$ cat config.mk
export PLATFORM = asap7
export DESIGN_NAME = lzc_norm_pipe
export DESIGN_NICKNAME = d
export VERILOG_FILES = /design/src/rtl/lzc_norm_pipe.sv
export SDC_FILE = /design/constraint.sdc
export NUM_CORES = 1
export LEC_CHECK = 0
export ABC_AREA = 1
export BUFFER_PORTS_ARGS = -buffer_cell BUFx4_ASAP7_75t_R
export CORE_UTILIZATION = 40
export CORNER = TC
export DETAILED_ROUTE_END_ITERATION = 10
export RECOVER_POWER = 50
export SYNTH_ARGS = -nofsm -noshare
export SYNTH_HDL_FRONTEND = slang
export SYNTH_SLANG_ARGS = --single-unit
export TNS_END_PERCENT = 100
$ cat constraint.sdc
# times in ps, capacitances in fF
create_clock -name CLK -period 340 [get_ports CLK]
set_clock_uncertainty 20 [all_clocks]
set_input_delay 68 -clock CLK [delete_from_list [all_inputs] [get_ports CLK]]
set_output_delay 68 -clock CLK [all_outputs]
set_load 5 [all_outputs]
$ cat src/rtl/lzc_norm_pipe.sv
// Two-stage leading zero/one counter with optional normalising shift.
// Stage 1 counts per byte group; stage 2 merges group counts and shifts.
// Optional feature macro: LZC_NORM_SHIFT_EN (enables out_norm barrel shift).
module lzc_norm_pipe #(
  parameter int unsigned WIDTH = 64,
  parameter int unsigned TAGW  = 8,
  localparam int unsigned CW   = $clog2(WIDTH) + 1
) (
  input  logic             CLK,
  input  logic             RESET,
  input  logic             in_valid,
  output logic             in_ready,
  input  logic [WIDTH-1:0] in_data,
  input  logic             in_ones,
  input  logic [TAGW-1:0]  in_tag,
  output logic             out_valid,
  input  logic             out_ready,
  output logic [CW-1:0]    out_count,
  output logic             out_zero,
  output logic [WIDTH-1:0] out_norm,
  output logic [TAGW-1:0]  out_tag
);

  localparam int unsigned NG = WIDTH / 8;

  // Leading zero count of one byte, 0..8.
  function automatic logic [3:0] lzc8(input logic [7:0] b);
    logic [3:0] c;
    c = 4'd8;
    for (int i = 0; i < 8; i++) begin
      if (b[i]) c = 4'(7 - i);
    end
    return c;
  endfunction

  logic [WIDTH-1:0]     w_inv;
  logic [NG-1:0][3:0]   w_grp_cnt;
  logic                 w_all_zero;
  logic [CW-1:0]        w_cnt;
  logic                 w_ld2;

  logic                 r_s1_v;
  logic [NG-1:0][3:0]   r_s1_cnt;
  logic                 r_s1_zero;
  logic [TAGW-1:0]      r_s1_tag;
`ifdef LZC_NORM_SHIFT_EN
  logic [WIDTH-1:0]     r_s1_data;
  logic [WIDTH-1:0]     r_out_norm;
`endif

  logic                 r_out_valid;
  logic [CW-1:0]        r_out_count;
  logic                 r_out_zero;
  logic [TAGW-1:0]      r_out_tag;

  // Handshake: stage 2 frees when empty or drained; stage 1 frees when stage 2 can take it.
  assign w_ld2    = !r_out_valid || out_ready;
  assign in_ready = !r_s1_v || w_ld2;

  // Stage 1 combinational: optional inversion, per-group counts, all-zero detect.
  always_comb begin
    w_inv = in_ones ? ~in_data : in_data;
    w_grp_cnt = '0;
    for (int g = 0; g < int'(NG); g++) begin
      // Group 0 is the most significant byte.
      w_grp_cnt[g] = lzc8(w_inv[WIDTH-1-8*g -: 8]);
    end
    w_all_zero = (w_inv == '0);
  end

  // Stage 1 register: loads whenever the pipe can accept.
  always_ff @(posedge CLK or posedge RESET) begin
    if (RESET) begin
      r_s1_v    <= 1'b0;
      r_s1_cnt  <= '0;
      r_s1_zero <= 1'b0;
      r_s1_tag  <= '0;
`ifdef LZC_NORM_SHIFT_EN
      r_s1_data <= '0;
`endif
    end else if (in_ready) begin
      r_s1_v    <= in_valid;
      r_s1_cnt  <= w_grp_cnt;
      r_s1_zero <= w_all_zero;
      r_s1_tag  <= in_tag;
`ifdef LZC_NORM_SHIFT_EN
      r_s1_data <= in_data;
`endif
    end
  end

  // Stage 2 combinational: 8 * leading empty groups + count of first non-empty group.
  always_comb begin
    w_cnt = CW'(WIDTH);
    // Walk from least to most significant so the first non-empty group wins.
    for (int g = int'(NG) - 1; g >= 0; g--) begin
      if (r_s1_cnt[g] != 4'd8) w_cnt = CW'(8 * g) + CW'(r_s1_cnt[g]);
    end
  end

  // Stage 2 register: result outputs, held while the consumer stalls.
  always_ff @(posedge CLK or posedge RESET) begin
    if (RESET) begin
      r_out_valid <= 1'b0;
      r_out_count <= '0;
      r_out_zero  <= 1'b0;
      r_out_tag   <= '0;
`ifdef LZC_NORM_SHIFT_EN
      r_out_norm  <= '0;
`endif
    end else if (w_ld2) begin
      r_out_valid <= r_s1_v;
      r_out_count <= w_cnt;
      r_out_zero  <= r_s1_zero;
      r_out_tag   <= r_s1_tag;
`ifdef LZC_NORM_SHIFT_EN
      // Shift amount WIDTH yields zero, covering the all-zero operand.
      r_out_norm  <= r_s1_data << w_cnt;
`endif
    end
  end

  assign out_valid = r_out_valid;
  assign out_count = r_out_count;
  assign out_zero  = r_out_zero;
  assign out_tag   = r_out_tag;
`ifdef LZC_NORM_SHIFT_EN
  assign out_norm  = r_out_norm;
`else
  assign out_norm  = '0;
`endif

endmodule
[After elaboration in Yosys (flattened, before gate mapping)]
Index checks and enable logic that the tools add are counted.
Storage, ports and cells
  bits in registers: 59
  bits in latches: 0
  bits in writable memories: 0
  memory bits (read-only): 0
  input port bits: 77
  output and inout bits: 82
  logic and storage cells: 109
  memories kept: 0
Operators by class
  add/sub/neg operators: 7
  $mul: 0
  divide/modulo/power cells: 0
  $lt $le $gt $ge: 0
  equal/unequal tests: 8
  shifts and indexed selects: 0
  mux-type cells: 73
  bitwise gates (word level): 1
  reduce and logical (&&, ||, !) cells: 5
Operators by type and width (count)
  4-bit two-way mux: 64
  64-bit logical NOT: 1
  64-bit two-way mux: 1
  64-bit inverter: 1
  7-bit two-way mux: 8
  4-bit inequality test, second input constant: 8
  6-bit by 4-bit adder with 7-bit output, first input constant: 4
  5-bit by 4-bit adder with 6-bit output, first input constant: 2
  4-bit by 4-bit adder with 5-bit output, first input constant: 1
  1-bit logical NOT: 2
  1-bit logical OR: 2

[Longest topological paths before layout]
Gate-level depths: netlist (run 1).
  word-level depth: 10
  gate-level depth with buffers: 9
  gate-level depth less buffers: 8

[Worst setup path after synthesis (run 1)]
OpenSTA, ideal clock, no wires.
  path kind: input-to-output
  from: input port out_ready
  to: output port in_ready
  arrival: 195.4 ps
  data required time: 252.0 ps
  setup slack: 56.6 ps
  stages: 4
  buffers on the path: 1
  cell sequence: NOR2x1 > AND2x2 > INVx2 > BUFx2
Between the ends
  longest elaborated chain between the ends: 2
RTL lines
  start, declared: line 17  | input logic out_ready,
  1-bit logical OR: line 57  | assign w_ld2 = !r_out_valid || out_ready;
  1-bit logical OR: line 58  | assign in_ready = !r_s1_v || w_ld2;
  end, declared: line 12  | output logic in_ready,
Every way passes these cells.

[Worst setup path after layout (run 1)]
  from: register r_out_valid, in the netlist out_valid
  to: output port in_ready
Between the ends
  longest elaborated chain between the ends: 3
RTL lines
  start, declared: line 51  | logic r_out_valid;
  start signal, assigned: line 112  | r_out_valid <= r_s1_v;
  1-bit logical NOT: line 57
  1-bit logical OR: line 57
  1-bit logical OR: line 58
Every way passes these cells.

==> key figures, run 1 <==
Floorplan
  • Core Rows: 49
  • Die area: 235 sq um
  • Starting density of the core: 40.5%
  • Floorplan die width: 15.3 microns
  • Ports placed on the boundary: 159
  • Floorplan core area: 176 sq um
  • Die Ht: 15.3 microns

Detailed routing
  • Antenna Nets Post-Route: 0
  • Vias per cell: 5.60
  • Overall routed net length: 1250 microns
  • Count of TritonRoute iterations in the first routing pass: 4
  • M3 wire length: 583 microns
  • Routed M2 length: 440 microns
  • Total length of routed M4 wires: roughly 120 microns
  • DRC violation count after routing: 0
  • Highest layer used for signal routing: M5
  • Via count of the routed design: 4534
  • Routed length per instance: 1.54 microns
  • Initial DRC count: 59

Yosys
  • Syn Std Cell Area: approximately 71 sq um
  • Post-Syn Instances: 547
  • Number of synthesized register bits: 59
  • Yosys warning count: 1
  • Sequential-to-total area share from yosys stat: roughly a third
  • Number of different library cells in the post-synthesis netlist: 29
  • Mean instance size in the synthesized netlist: 0.130 sq um

STA
  • Total negative setup slack: 0 ps
  • Share of the cycle needed by the critical path after routing: approximately nine tenths
  • Setup violations, final: 0
  • Actual transition at the worst max-transition pin: around 200 ps
  • Unrepaired setup endpoints after global routing: no
  • Timing-limited maximum frequency: 3210 MHz
  • Max transition margin: 36.5%
  • Number of hold-slack violations in the final timing report: 0
  • Count of final max-slew check failures: 0
  • Post-layout minimum cycle time: 311 ps
  • Worst setup slack after layout: 28.8 ps
  • Minimum hold slack: 12.7 ps

Global route
  • Global-route congestion overflow total: 0
  • Overall routing resource usage: about 6.7%
  • Vias in the first global route: 4623
  • Wire length of the first global-routing pass: 2040 microns
  • Maximum number of pins on one net before global-route repair: between 40 and 50

Placed design
  • Final weighted congestion in routability-driven placement: 0.555
  • Place WS: 17.9 ps
  • Number of placed instances with taps included: 792
  • Sum of net half-perimeters after detailed placement: 1050 microns
  • # port buffers: 94

Clock tree
  • Skew-Pair Late Insertion Delay: around 60 ps
  • CTS tree: built
  • Cts bufs inserted: 9
  • Clock sinks: roughly 60
  • Library cell used as clock root buffer: BUFx4_ASAP7_75t_R
  • Total number of H-tree levels: 3
  • Post-CTS setup buffer count: 0
  • Maximum buffer depth of the clock tree: 2
  • Clock-pin transition on the worst setup and hold timing paths: slightly below 20 ps

Critical path
  • FF-to-FF setup slack: 48 ps
  • Worst Path Arrival: 223 ps
  • Worst Setup Start Kind: register
  • Highest net fanout along the worst path: 4
  • Data required time at the worst endpoint: 252 ps
  • Worst Setup Path Type: reg -> out
  • Critical path capture point type: output pin

Finish
  • Share of post-route cells with drive strength above 1: 28.0%
  • Leading cell types in the layout, fill and taps excluded: 103 x BUFx4_ASAP7_75t_R, 74 x INVx1_ASAP7_75t_R, 64 x TIELOx1_ASAP7_75t_R
  • Layout net count: 783
  • Antenna fix cells: 0
  • Most frequent standard cell in the layout excluding fill and tap cells: BUFx4_ASAP7_75t_R
  • Layout-stage area growth over the synthesis result: 19.5%
  • Final standard cell count with taps included and fillers excluded: 809

Pwr
  • Leakage power figure: roughly 0.058 uW
  • Pwr Density: around 7100 mW/mm^2
  • Worst-case vdd ir drop: 1.80 mV

Outcome
  • Status: completed

Hold path
  • Hold Crit Class: in -> reg

Job
  • Max capacitance violation total: 0
path summary, 6_finish.rpt:
kind | from | endpoint | depth (start not counted)
setup / recovery | out_valid | in_ready | 4
hold / removal | in_valid | r_s1_v | 2
setup reg to reg | out_valid | r_s1_zero | 7
hold reg to reg | r_s1_cnt[29] | r_s1_cnt[29] | 1
max in group asynchronous | RESET | r_s1_cnt[30] | 4
min in group asynchronous | RESET | out_tag[2] | 3
worst max-delay path, cell delays in order (launching register included):
cell                     delay (ps)
DFFASRHQNx1_ASAP7_75t_R          65
NOR2x1_ASAP7_75t_R               22
AND2x2_ASAP7_75t_R               27
INVx2_ASAP7_75t_R                13
BUFx4_ASAP7_75t_R                33
kinds of logic after synthesis:
kind of cell	count (synthesis)	share of synthesized area (%)
AO/OA/AOI/OAI	118	17.9
XOR/XNOR	64	15.2
buffers and inverters	159	15.0
flip-flops	59	31.4
other	2	0.123
AND/OR/NAND/NOR	145	20.4
through the flow:
step	utilization [%]	instance area [sq um]	total power, uW
floorplan	-	76.5	393
finish	48.4	85.1	600
CTS	48.6	85.4	605
global placement	47.4	83.4	429
global route	48.4	85.1	623
detailed placement	47.4	83.4	431
cells in the mapped netlist, drive strengths merged:
library cell,number,area [sq um]
XNOR2,55,9.39
XOR2,9,1.44
OAI22,12,1.75
AND4,4,0.408
OAI21,24,2.80
NAND2,51,5.45
NOR2,61,5.80
AND2,15,1.37
AND3,4,0.350
TIELO,1,0.0437
AO21,47,4.11
NAND3,3,0.481
OR4,1,0.102
AOI21,21,2.45
BUF,82,7.30
AO22,2,0.262
TIEHI,1,0.0437
DFFASRHQN,59,22.4
AO32,8,0.933
OA21,4,0.408
OR2,2,0.175
OR3,4,0.350
INV,77,3.41
state kept, by name, summed over array words and instances (netlist names):
| signal | cells |
|---|---|
| r_s1_tag | 8 |
| r_s1_v | 1 |
| out_zero | 1 |
| r_s1_cnt | 32 |
| out_tag | 8 |
| r_s1_zero | 1 |
| out_count | 7 |
| out_valid | 1 |
power by group:
part | internal (uW) | leakage [uW] | switching [uW]
Combinational | 98.2 | 0.0461 | 143
Clock | 99.2 | 0.00248 | 76.5
Sequential | 169 | 0.00937 | 15.0
layout make-up:
cell class,count,area [sq um]
Inverter,77,3.41
Tie cell,123,5.38
Multi-Input combinational cell,327,38.0
Timing Repair Buffer,109,11.1
Sequential cell,59,22.4
Clock buffer,14,1.78
Clock inverter,2,0.160
Tap cell,98,2.86
Fill cell,964,90.6
repair_timing:
action | in CTS | in global routing
hold endpoints to repair | 12 | 0
resized for setup | 0 | 0
hold buffers | 1 | 0
layer usage:
layer	global-route usage [%]	up-vias
M7	0	-
M2	14.1	2388
M3	13.1	258
M4	2.39	98
M6	0	0
M5	3.60	0
M1	-	1790
Note: power is estimated with default switching activity, not from simulation.
==> run 2: changes to the inputs <==
- clock period: 340 -> 350 ps (I/O delays scaled with it)
==> key figures, run 2 (synthesized netlist as in run 1, its figures left out) <==
Outcome
  • Status: completed

Pwr
  • Pwr Density: 6870 mW/mm^2 (-2.6%)
  • Power consumption: 582 uW (-3.0%)
  • Worst-case vdd ir drop: 1.70 mV (-5.5%)
  • Leakage power figure: 0.0576 uW (-0.62%)

Placed design
  • Cell Area, Placed: 83.0 sq um (-0.45%)
  • # port buffers: 94 (unchanged)
  • Sum of net half-perimeters after detailed placement: 1060 microns (+0.87%)
  • Final weighted congestion in routability-driven placement: 0.550 (-1.0%)
  • Number of placed instances with taps included: 791 (-0.13%)

Global route
  • Overall routing resource usage: 6.77% (+0.048 points)
  • Global-route congestion overflow total: 0 (unchanged)
  • Wire length of the first global-routing pass: 2060 microns (+1.0%)
  • Maximum number of pins on one net before global-route repair: 60 (+25%)
  • Vias in the first global route: 4680 (+1.2%)

Critical path
  • Worst Path Arrival: 247 ps (+24 ps)
  • Data required time at the worst endpoint: 260 ps (+8 ps)
  • Highest net fanout along the worst path: 14 (+10)
  • Worst Setup Start Kind: register
  • Worst Setup Path Type: reg -> out
  • Critical path capture point type: output pin

Clock tree
  • Maximum buffer depth of the clock tree: 2 (unchanged)
  • Library cell used as clock root buffer: BUFx4_ASAP7_75t_R
  • Skew-Pair Late Insertion Delay: 61 ps (about the same)
  • Cts bufs inserted: 9 (unchanged)
  • CTS tree: built
  • Clock-pin transition on the worst setup and hold timing paths: 21 ps (about the same)
  • Hold-fix buffers at CTS: 0 (-1)
  • Clock sinks: 59 (unchanged)
  • Total number of H-tree levels: 3 (unchanged)

Detailed routing
  • Routed M2 length: 454 microns (+3.2%)
  • Count of TritonRoute iterations in the first routing pass: 3 (-1)
  • Antenna Nets Post-Route: 0 (unchanged)
  • Via count of the routed design: 4587 (+1.2%)
  • DRC violation count after routing: 0 (unchanged)
  • Overall routed net length: 1270 microns (+1.6%)
  • Total length of routed M4 wires: 111 microns (-8.3%)
  • Routed length per instance: 1.57 microns (+1.9%)
  • Initial DRC count: 112 (+90%)
  • M3 wire length: 593 microns (+1.7%)
  • Vias per cell: 5.68 (+1.4%)

Floorplan
  • Core Rows: 49 (unchanged)
  • Floorplan core area: 176 sq um (unchanged)
  • Floorplan die width: 15.3 microns (unchanged)
  • Die area: 235 sq um (unchanged)
  • Die Ht: 15.3 microns (unchanged)
  • Ports placed on the boundary: 159 (unchanged)
  • Starting density of the core: 40.5% (unchanged)

Finish
  • Final standard cell count with taps included and fillers excluded: 807 (-0.25%)
  • Layout-stage area growth over the synthesis result: 19.1%
  • Antenna fix cells: 0 (unchanged)
  • Layout net count: 781 (-0.26%)
  • Max FFs per register: 32 (unchanged)
  • Most flops, register: r_s1_cnt
  • Final-layout fill cell count: 962 (-0.21%)
  • Leading cell types in the layout, fill and taps excluded: 103 x BUFx4_ASAP7_75t_R, 74 x INVx1_ASAP7_75t_R, 64 x TIELOx1_ASAP7_75t_R
  • Most frequent standard cell in the layout excluding fill and tap cells: BUFx4_ASAP7_75t_R
  • Fin area: 84.8 sq um (-0.36%)
  • Share of post-route cells with drive strength above 1: 27.8% (-0.20 points)

STA
  • Actual transition at the worst max-transition pin: 263 ps (+59.8 ps)
  • Unrepaired setup endpoints after global routing: no
  • Post-layout minimum cycle time: 337 ps
  • Count of final max-slew check failures: 0 (unchanged)
  • Timing-limited maximum frequency: 2970 MHz
  • Max transition margin: 17.9% (-19 points)
  • Setup violations, final: 0 (unchanged)
  • Number of hold-slack violations in the final timing report: 0 (unchanged)
  • Total negative setup slack: 0 ps (unchanged)
  • Share of the cycle needed by the critical path after routing: between 90% and 100%

Hold path
  • Hold Crit Class: in -> reg

Job
  • Max capacitance violation total: 0 (unchanged)
run 2: path summary, 6_finish.rpt:
path	start	endpoint	slack (ps)	depth (start not counted)
worst max-delay path	out_valid	in_ready	13	4
worst min-delay path	in_valid	r_s1_v	14	2
worst max register to register	out_valid	out_count[0]	58	6
worst min register to register	r_s1_cnt[29]	r_s1_cnt[29]	36	1
max in group asynchronous	RESET	r_s1_cnt[0]	184	3
min in group asynchronous	RESET	out_tag[2]	71	3
run 2: area by class of cell:
cell class / count / area [sq um] / share of cell area, %
clock buffers: 14 / 1.78 / 2.10
multi-input cells: 327 / 38.0 / 44.9
tie cells: 123 / 5.38 / 6.34
repair buffers: 107 / 10.8 / 12.7
clock inverters: 2 / 0.160 / 0.189
well taps: 98 / 2.86 / 3.37
flip-flops and latches: 59 / 22.4 / 26.4
inverters: 77 / 3.43 / 4.04
run 2: what timing repair did:
| action | in CTS | in global routing |
|---|---|---|
| setup endpoints to repair | 1 | 0 |
| gates resized for setup | 1 | 0 |
| setup buffers | 0 | 0 |
run 2: where the power goes:
part	internal (uW)	leakage, uW	switching [uW]
logic	94.6	0.0457	139
clock network	96.4	0.00248	74.0
registers	164	0.00937	14.5
run 2: layer usage:
layer	track usage (%)	share of wire, %	vias to the layer above
M7	0	0	-
M5	3.42	8.4	0
M4	2.71	8.8	107
M6	0	0	0
M3	13.2	47	239
M1	-	-	1788
M2	14.1	36	2453
run 2: stage by stage:
step / setup slack, ps / utilization (%) / hold WS (ps)
4_1_cts: 9.24 / 48.3 / 12.2
5_1_grt: 1.90 / 48.2 / 9.87
3_5_place_dp: 31.1 / 47.2 / 37.0
6_report: 13.2 / 48.2 / 13.7
3_3_place_gp: 31.8 / 47.2 / 37.0
2_1_floorplan: 62.6 / - / 34.0
run 2: critical path, stage by stage (launching register included):
cell and delay [ps]:
DFFASRHQNx1_ASAP7_75t_R 65, NOR2x1_ASAP7_75t_R 23, AND2x2_ASAP7_75t_R 29, INVx3_ASAP7_75t_R 22
BUFx4_ASAP7_75t_R 42
